[src/rtl/axi_master_pkg.sv]
// Shared types and constants for the AXI4 burst write master.
// Holds the FSM state encoding, AXI burst/response encodings and a
// constant log2 helper used for awsize and address alignment.
package axi_master_pkg;

    typedef enum logic [1:0] {
        IDLE = 2'd0,
        ADDR = 2'd1,
        DATA = 2'd2,
        RESP = 2'd3
    } state_e;

    localparam logic [1:0] AXI_BURST_INCR = 2'b01;
    localparam logic [1:0] AXI_RESP_OKAY  = 2'b00;

    localparam int unsigned BOUNDARY_4K = 4096;

    // Ceiling log2 for elaboration-time constants (v >= 1).
    function automatic int unsigned log2_f(input int unsigned v);
        int unsigned r;
        r = 0;
        for (int unsigned i = 0; i < 32; i++) begin
            if ((32'd1 << i) < v) begin
                r = i + 1;
            end
        end
        return r;
    endfunction

endpackage

[src/rtl/axi_burst_write_master.sv]
// AXI4 single-burst INCR write initiator.
// Accepts one command (start address, awlen-encoded beat count), issues AW,
// streams payload beats from a valid/ready source straight onto W, collects B
// and reports done/error. Bursts crossing a 4 KB boundary are rejected
// without any bus activity.
//
// Ports:
//   axi_aclk, axi_areset         clock, async active-high reset
//   cmd_valid/cmd_ready          command handshake; cmd_addr, cmd_len payload
//   s_valid/s_ready/s_data       payload source
//   busy, done, error            status (done = 1-cycle pulse, error sticky)
//   axi_aw*, axi_w*, axi_b*      AXI4 write channels
//   err_count                    only with AXI_WR_BID_CHECK_EN
//
// Build option: define AXI_WR_BID_CHECK_EN to flag bid != AXI_ID as an error
// and to add the saturating err_count output.
module axi_burst_write_master
    import axi_master_pkg::*;
#(
    parameter int unsigned AXI_AWIDTH  = 64,
    parameter int unsigned AXI_DWIDTH  = 64,
    parameter int unsigned AXI_IDWIDTH = 4,
    parameter int unsigned AXI_ID      = 0
) (
    input  logic                      axi_aclk,
    input  logic                      axi_areset,

    input  logic                      cmd_valid,
    output logic                      cmd_ready,
    input  logic [AXI_AWIDTH-1:0]     cmd_addr,
    input  logic [7:0]                cmd_len,

    input  logic                      s_valid,
    output logic                      s_ready,
    input  logic [AXI_DWIDTH-1:0]     s_data,

    output logic                      busy,
    output logic                      done,
    output logic                      error,

    output logic                      axi_awvalid,
    input  logic                      axi_awready,
    output logic [AXI_AWIDTH-1:0]     axi_awaddr,
    output logic [7:0]                axi_awlen,
    output logic [AXI_IDWIDTH-1:0]    axi_awid,
    output logic [2:0]                axi_awsize,
    output logic [1:0]                axi_awburst,

    output logic                      axi_wvalid,
    input  logic                      axi_wready,
    output logic                      axi_wlast,
    output logic [AXI_DWIDTH-1:0]     axi_wdata,
    output logic [AXI_DWIDTH/8-1:0]   axi_wstrb,

    input  logic                      axi_bvalid,
    output logic                      axi_bready,
    input  logic [AXI_IDWIDTH-1:0]    axi_bid,
    input  logic [1:0]                axi_bresp
`ifdef AXI_WR_BID_CHECK_EN
    ,
    output logic [15:0]               err_count
`endif
);

    localparam int unsigned BPB       = AXI_DWIDTH / 8;
    localparam int unsigned SIZE_LOG2 = log2_f(BPB);
    // Wide enough for 4095 + 256 beats * 64 bytes.
    localparam int unsigned SPAN_W    = 16;
    localparam logic [AXI_AWIDTH-1:0] ADDR_MASK = ~AXI_AWIDTH'(BPB - 1);

    state_e                  state_q, state_d;
    logic [AXI_AWIDTH-1:0]   addr_q, addr_d;
    logic [7:0]              len_q, len_d;
    logic [7:0]              cnt_q, cnt_d;
    logic                    done_q, done_d;
    logic                    error_q, error_d;

    logic [AXI_AWIDTH-1:0]   cmd_addr_aligned_c;
    logic [SPAN_W-1:0]       span_end_c;
    logic                    cross_4k_c;
    logic                    bad_resp_c;

    // Burst end offset within its 4 KB page, from the aligned start address.
    assign cmd_addr_aligned_c = cmd_addr & ADDR_MASK;
    assign span_end_c = SPAN_W'(cmd_addr_aligned_c[11:0])
                      + ((SPAN_W'(cmd_len) + SPAN_W'(1)) << SIZE_LOG2);
    assign cross_4k_c = span_end_c > SPAN_W'(BOUNDARY_4K);

`ifdef AXI_WR_BID_CHECK_EN
    assign bad_resp_c = (axi_bresp != AXI_RESP_OKAY)
                     || (axi_bid != AXI_IDWIDTH'(AXI_ID));
`else
    // Response ID is deliberately not checked in this build.
    logic unused_bid_c;
    assign unused_bid_c = ^axi_bid;
    assign bad_resp_c   = (axi_bresp != AXI_RESP_OKAY);
`endif

    // State register.
    always_ff @(posedge axi_aclk or posedge axi_areset) begin
        if (axi_areset) begin
            state_q <= IDLE;
        end else begin
            state_q <= state_d;
        end
    end

    // Latched command, beat counter and status flops.
    always_ff @(posedge axi_aclk or posedge axi_areset) begin
        if (axi_areset) begin
            addr_q  <= '0;
            len_q   <= '0;
            cnt_q   <= '0;
            done_q  <= 1'b0;
            error_q <= 1'b0;
        end else begin
            addr_q  <= addr_d;
            len_q   <= len_d;
            cnt_q   <= cnt_d;
            done_q  <= done_d;
            error_q <= error_d;
        end
    end

    // Next-state and datapath update.
    always_comb begin
        state_d = state_q;
        addr_d  = addr_q;
        len_d   = len_q;
        cnt_d   = cnt_q;
        done_d  = 1'b0;
        error_d = error_q;
        unique case (state_q)
            IDLE: begin
                if (cmd_valid) begin
                    addr_d  = cmd_addr_aligned_c;
                    len_d   = cmd_len;
                    cnt_d   = cmd_len;
                    error_d = 1'b0;
                    if (cross_4k_c) begin
                        // Rejected: report immediately, never touch the bus.
                        error_d = 1'b1;
                        done_d  = 1'b1;
                    end else begin
                        state_d = ADDR;
                    end
                end
            end
            ADDR: begin
                if (axi_awready) begin
                    state_d = DATA;
                end
            end
            DATA: begin
                if (s_valid && axi_wready) begin
                    if (cnt_q == 8'd0) begin
                        state_d = RESP;
                    end else begin
                        cnt_d = cnt_q - 8'd1;
                    end
                end
            end
            RESP: begin
                if (axi_bvalid) begin
                    state_d = IDLE;
                    done_d  = 1'b1;
                    if (bad_resp_c) begin
                        error_d = 1'b1;
                    end
                end
            end
            default: begin
                state_d = IDLE;
            end
        endcase
    end

    // State-decoded handshakes; W is a zero-latency pass-through of the source.
    always_comb begin
        cmd_ready   = 1'b0;
        busy        = 1'b0;
        axi_awvalid = 1'b0;
        axi_wvalid  = 1'b0;
        s_ready     = 1'b0;
        axi_wlast   = 1'b0;
        axi_bready  = 1'b0;
        unique case (state_q)
            IDLE: cmd_ready = ~axi_areset;
            ADDR: begin
                busy        = 1'b1;
                axi_awvalid = 1'b1;
            end
            DATA: begin
                busy       = 1'b1;
                axi_wvalid = s_valid;
                s_ready    = axi_wready;
                axi_wlast  = (cnt_q == 8'd0);
            end
            RESP: begin
                busy       = 1'b1;
                axi_bready = 1'b1;
            end
            default: begin
                busy = 1'b0;
            end
        endcase
    end

    assign axi_awaddr  = addr_q;
    assign axi_awlen   = len_q;
    assign axi_awid    = AXI_IDWIDTH'(AXI_ID);
    assign axi_awsize  = 3'(SIZE_LOG2);
    assign axi_awburst = AXI_BURST_INCR;
    assign axi_wdata   = s_data;
    assign axi_wstrb   = '1;
    assign done        = done_q;
    assign error       = error_q;

`ifdef AXI_WR_BID_CHECK_EN
    logic [15:0] err_count_q, err_count_d;

    // One increment per burst that finishes with error set; saturates.
    always_comb begin
        err_count_d = err_count_q;
        if (done_d && error_d && (err_count_q != 16'hFFFF)) begin
            err_count_d = err_count_q + 16'd1;
        end
    end

    always_ff @(posedge axi_aclk or posedge axi_areset) begin
        if (axi_areset) begin
            err_count_q <= '0;
        end else begin
            err_count_q <= err_count_d;
        end
    end

    assign err_count = err_count_q;
`endif

endmodule

[config.mk]
export PLATFORM = ihp-sg13g2
export DESIGN_NAME = axi_burst_write_master
export DESIGN_NICKNAME = d
export VERILOG_FILES = /design/src/rtl/axi_master_pkg.sv /design/src/rtl/axi_burst_write_master.sv
export SDC_FILE = /design/constraint.sdc
export NUM_CORES = 1
export LEC_CHECK = 0
export CAP_MARGIN = 20
export CELL_PAD_IN_SITES_DETAIL_PLACEMENT = 0
export CELL_PAD_IN_SITES_GLOBAL_PLACEMENT = 2
export CORE_MARGIN = 30
export CORE_UTILIZATION = 39
export DETAILED_ROUTE_END_ITERATION = 10
export DONT_BUFFER_PORTS = 1
export HOLD_SLACK_MARGIN = 0.08
export PLACE_DENSITY_LB_ADDON = 0.08
export SYNTH_ARGS = -nofsm -noshare
export SYNTH_HDL_FRONTEND = slang
export SYNTH_SLANG_ARGS = --single-unit
[constraint.sdc]
create_clock -name axi_aclk -period 5.9 [get_ports axi_aclk]
set_clock_uncertainty 0.2 [all_clocks]
set_input_delay 0.295 -clock axi_aclk [delete_from_list [all_inputs] [get_ports axi_aclk]]
set_output_delay 0.295 -clock axi_aclk [all_outputs]
set_load 0.05 [all_outputs]
==> results of run 1 <==
through the flow:
| step | std cells | setup WS, ps | hold WS [ps] | instance area, um^2 | utilization |
|---|---|---|---|---|---|
| 2_1_floorplan | 442 | 3793 | 69.85 | 7717 | - |
| 3_3_place_gp | 366 | 3985 | 85.59 | 7138 | 0.3768 |
| 3_5_place_dp | 366 | 3982 | 85.16 | 7138 | 0.3768 |
| 4_1_cts | 477 | 3814 | 94.36 | 9259 | 0.4888 |
| 5_1_grt | 477 | 3716 | 109.3 | 9259 | 0.4888 |
| 6_report | 477 | 3841 | 92.86 | 9259 | 0.4888 |
area by class of cell:
type	count	area share
timing repair buffer	108	0.1621
clock buffer	17	0.08093
tie	20	0.01568
inverter	14	0.008230
sequential	81	0.4286
clock inverter	15	0.008818
multi-input combinational	222	0.2957
repair_timing:
item | 4_1_cts | 5_1_grt
hold endpoints to repair | 82 | 0
hold buffers | 79 | 0
setup buffers | 0 | 0
critical path, delay by kind of cell:
kind / cells / cell delay [ps]
buf+inv: 3 / 840
simple gates: 2 / 310
compound gates: 4 / 580
cells by family after synthesis:
family | Yosys count
DFF | 81
AOI/OAI and AO/OA | 64
and+or+nand+nor | 87
muxes | 65
buffers and inverters | 119
other | 2
xor gates and xnor gates | 6
placed cells by master (no fill, tap or decap), types with 8 or more instances in the layout:
master	count
mux2_1	65
tielo	9
and2_1	11
buf_16	16
a21oi_1	16
dlygate4sd3_1	79
tiehi	11
a22oi_1	8
o21ai_1	27
nor3_1	8
inv_1	29
buf_1	29
nor2_1	15
dfrbpq_1	81
nand2_1	16
power by group:
| group | internal [mW] | total (mW) | switching, mW |
|---|---|---|---|
| clock | 0.413 | 0.602 | 0.188 |
| sequential | 1.12 | 1.65 | 0.536 |
| combinational | 0.241 | 0.446 | 0.204 |
per-layer routing:
layer / global-route usage / vias to the layer above
Metal5: 0 / -
Metal4: 0.001449 / 0
Metal3: 0.1116 / 34
Metal2: 0.1530 / 1448
Metal1: - / 1518
final timing paths:
path	slack [ps]	to	cells past startpoint	startpoint
max	3840	done	9	cmd_len[4]
min	90	cnt_q[5]	2	cnt_q[5]
max reg2reg	4110	cnt_q[0]	9	cnt_q[0]
min reg2reg	90	cnt_q[5]	2	cnt_q[5]
max in group asynchronous	4180	axi_awaddr[41]	6	axi_areset
min in group asynchronous	400	axi_awaddr[31]	2	axi_areset
registers in the layout (all words and copies together) (netlist names):
| signal | count |
|---|---|
| state_q | 2 |
| axi_awlen | 8 |
| axi_awaddr | 61 |
| done | 1 |
| cnt_q | 8 |
| error | 1 |
==> results by group, run 1 <==
Setup path
  • Arrival @ worst endpoint: 2040 ps
  • Critical Path, Cell by Cell: dlygate4sd3_1, inv_1, a221oi_1, o21ai_1, nor4_1, nor4_2, a21o_1, o21ai_1, dlygate4sd3_1
  • Setup CP Type: in -> reg
  • Max incr delay on CP: 380 ps
  • Slowest-stage cell, CP: dlygate4sd3_1
  • Required @ worst endpoint: about 5900 ps
  • CP startpoint kind: primary input
  • CP Max Fanout: 10
  • CP Capture Type: flop

GRT
  • Initial antenna violation count: 0
  • Gr usage total: 0.06544
  • First-pass GRT wire length: 27780 um
  • Grt total ovfl: 0
  • Largest net degree at the start of global routing: 17
  • Vias in the first global route: 3343

Yosys
  • Xor and xnor area share after synthesis: 0.01148
  • Synthesized area: 7586 um^2
  • Top cells by count, synth: buf_1, dfrbpq_1, mux2_1
  • Library cells used by synthesis: 35
  • Ys flop type: dfrbpq_1
  • Area leader, netlist: dfrbpq_1
  • Largest family of logic cells by synthesized area: multiplexers
  • Compound-Gate Fraction of Synth Area: 0.08655
  • Most area-consuming cells after synthesis: dfrbpq_1, mux2_1, buf_1, o21ai_1, a21oi_1
  • Synth Register Bits: 81
  • Avg Cell Area, Syn: 17.89 um^2
  • Count leader, synth: buf_1
  • Synth warnings: 1
  • Multiplexer area fraction after synthesis: 0.1555
  • Simple logic cell fraction of the synthesized area: 0.1074
  • Post-synth top area share: 0.5231
  • Synthesized instance count: 424
  • Sequential fraction of the synthesis area: 0.5231

Timing
  • Least-Margin Pin Slew: 558.8 ps
  • Part of the cycle the worst path needs: 0.3490
  • Fmax: between 0.4 and 0.5 GHz
  • Final slew viol count: 0
  • RSZ-0062 raised after global routing: false
  • Final setup fails: 0
  • Final TNS setup: 0 ps
  • Rel. slew slack: 0.7771
  • Max-fanout violation count: 1
  • Min Tclk post-route: 2059 ps
  • Final hold viol count: 0

Floorplan
  • # rows: 36
  • Die height: between 150 and 200 um
  • Die area: around 40000 um^2
  • Tap cells: 0
  • I/O pins: 311
  • Starting Density: 0.4005
  • Core ar.: between 15000 and 20000 um^2
  • Die Width: 199.5 um

Drt
  • Metal3 routed WL: 9576 um
  • Drt first pass iters: 4
  • Wire per inst: 41.87 um
  • Via count: 3000
  • Routed Metal4 length: 158 um
  • DRC: 0
  • WL Metal2: between 10000 and 15000 um
  • Initial DRC count: 97
  • Final WL: 19970 um
  • Vias/cell: 6.289
  • DRT antenna net count: 0
  • Max Used Layer: Metal4

CTS
  • Clk root buf: buf_8
  • Skew-Pair Late Insertion Delay: a little under 300 ps
  • # resized after CTS: 0
  • H-tree levels: 4
  • Clk slew on worst S/H paths: around 30 ps
  • Num CTS Buffers: 17
  • Clock buffer depth: 2
  • TritonCTS clock tree: built
  • Clk sink count: just over 80

Place
  • Count of input and output buffers: 0
  • Hpwl dp: 14980 um
  • RePlAce Congestion: 0.5826

Finish
  • Fin nets: 613
  • Share of layout cells above drive strength 1: 0.04612
  • Fillers: 1017
  • FF/Latch Area: 3968 um^2
  • Area growth, synth to finish: 22.05%
  • Multi-input logic area: 2738 um^2
  • Inserted Diodes: 0

Min path
  • Worst min-delay path category: reg -> reg

Run status
  • Failing checks: fanout limit
  • Status: complete, but fails checks

Pwr
  • LEAKAGE: 689.0 nW
  • VDD IR max: about 0.0018 V
  • Pwr dens: 291.9 nW/um^2
  • Pwr Total: 2.702 mW

Flow run
  • Max_cap viols: 0
No activity file was read; power rests on OpenSTA's default activity.
==> inputs of run 2 (changes only) <==
CORE_UTILIZATION = 33   (was 39)
clock period = 1.8 ns   (was 5.9 ns; I/O delays follow)
==> run 2 against run 1 <==
- the flow still finishes with violations (fanout limit)
- non-clock buffer count is 110 higher
- combinational power grew to 4.6 times the previous value
- flip-flop and latch count unchanged
- global-route usage down 0.19 points
- cell area increased by 18%
- sequential share of layout area decreased by 6.6 points
- first-iteration DRC count is 130% higher
- sequential power increased to 3.3 times the previous value
==> results by group, run 2 (same netlist as run 1, synthesis figures left out) <==
Run status
  • Status: complete, but fails checks
  • Failing checks: fanout limit

Drt
  • Initial DRC count: between 200 and 250
  • DRC: 0
  • Wire per inst: between 40 and 50 um
  • Via count: about 3600
  • Vias/cell: slightly above 6
  • Drt first pass iters: 4
  • Final WL: between 20000 and 30000 um
  • DRT antenna net count: 0

Setup path
  • Worst r2r path cells: 6
  • Required @ worst endpoint: 1780 ps
  • CP Max Fanout: 8
  • CP Capture Type: flop
  • Arrival @ worst endpoint: between 1500 and 2000 ps
  • Crit path from: state_q[1]
  • Setup CP Type: reg -> reg
  • Launch point of the worst reg-to-reg path: state_q[1]
  • CP startpoint kind: flop

Place
  • Placed insts: 375
  • RePlAce Congestion: 0.5774
  • Pre-CTS WS: 117.6 ps
  • Count of input and output buffers: 0
  • Hpwl dp: 15670 um
  • Area post-placement: 7225 um^2

Pwr
  • Pwr dens: approximately 870 nW/um^2
  • LEAKAGE: 864.6 nW
  • VDD IR max: 0.004600 V

Timing
  • Final setup fails: 0
  • Final hold viol count: 0
  • Min Tclk post-route: 1670 ps
  • Least-Margin Pin Slew: 314.3 ps
  • Rel. slew slack: 0.8747
  • Part of the cycle the worst path needs: 0.9281
  • Final slew viol count: 0
  • Max-fanout violation count: 1
  • RSZ-0062 raised after global routing: false
  • Fin worst setup slack: 129.5 ps
  • Final TNS setup: 0 ps
  • Fmax: approximately 0.6 GHz

Finish
  • Fillers: approximately 1200
  • Area growth, synth to finish: 44.10%
  • Most common cell after layout, fill and taps aside: dlygate4sd3_1
  • Max reg flops: 61
  • Fin nets: a little over 700
  • Final Util: 0.4782
  • Commonest cells after routing, fill and taps aside: dlygate4sd3_1, dfrbpq_1, mux2_1
  • Share of layout cells above drive strength 1: 0.04770
  • Design Area, Final: ~11000 um^2
  • Inserted Diodes: 0
  • Finished Layout Cells: just under 600

GRT
  • Largest net degree at the start of global routing: 17
  • Gr usage total: 0.06354
  • Grt total ovfl: 0
  • Initial antenna violation count: 0
  • Vias in the first global route: 3479
  • First-pass GRT wire length: 30520 um

Floorplan
  • # rows: 40
  • I/O pins: between 300 and 400
  • Die height: 211.6 um
  • Die area: ~45000 um^2
  • Die Width: 211.6 um
  • Tap cells: 0
  • Core ar.: 22860 um^2
  • Starting Density: 0.3318

Min path
  • Worst min-delay path category: reg -> reg
  • Hold Path Cell Cnt: 2
  • Worst hold start: cnt_q[5]

CTS
  • H-tree levels: 4
  • Clk slew on worst S/H paths: approximately 30 ps
  • Clock buffer depth: 2
  • Num CTS Buffers: 17
  • Clk sink count: 81
  • Skew-Pair Late Insertion Delay: roughly 290 ps
  • Clk root buf: buf_8
  • TritonCTS clock tree: built

Flow run
  • Max_cap viols: 0
run 2: cell types whose count changed in the layout (fill, tap and decap cells not counted), moves of 2 or more:
cell	previous run	this run
dlygate4sd2_1	0	2
buf_2	0	3
buf_1	29	41
dlygate4sd3_1	79	171
run 2: path summary, 6_finish.rpt:
check                           slack [ps]        endpoint
min in group asynchronous              170  axi_awaddr[29]
worst min register to register          90        cnt_q[5]
worst max-delay path                   130  axi_awaddr[53]
max in group asynchronous              680    axi_awlen[5]
worst min-delay path                    90        cnt_q[5]
worst max register to register         130  axi_awaddr[53]
run 2: final cells by class:
type / count / area [um^2] / area share
Clock buffer: 17 / 749.3 / 0.06855
Inverter: 14 / 78.02 / 0.007137
Tie cell: 20 / 145.2 / 0.01328
Clock inverter: 15 / 81.65 / 0.007469
Multi-Input combinational cell: 222 / 2740 / 0.2506
Sequential cell: 81 / 3968 / 0.3630
Timing Repair Buffer: 218 / 3170 / 0.2900
run 2: metrics by stage:
stage,power (mW),hold WS (ps)
detailed placement,6.839,-19.80
CTS,9.278,-19.80
global placement,6.850,-19.80
floorplan,6.489,0.7575
finish,9.464,93.13
global route,9.852,81.57
run 2: timing repair:
| item | CTS | global route |
|---|---|---|
| gates resized for setup | 0 | 4 |
| endpoints found under the setup margin | 0 | 17 |
| hold endpoints to repair | 166 | 73 |
| hold buffers | 101 | 72 |
| setup buffers | 0 | 4 |
run 2: critical path: stages, from the launching register on:
cell and delay, ps:
dfrbpq_1 230, nor2_1 130, and2_2 170, buf_8 100
buf_1 150, mux2_1 190, dlygate4sd3_1 380
run 2: per-layer routing:
metal	vias to the layer above	GRT usage	wire length [um]
Metal1	1743	-	-
Metal2	1770	0.1496	14280
Metal3	45	0.1074	12580
Metal4	0	0.001662	241
Metal5	-	0	0
run 2: power by group:
part,total (mW),internal (mW),switching [mW]
Clock,1.97,1.35,0.619
Sequential,5.44,3.67,1.78
Combinational,2.05,1.17,0.879
Total,9.46,6.19,3.27
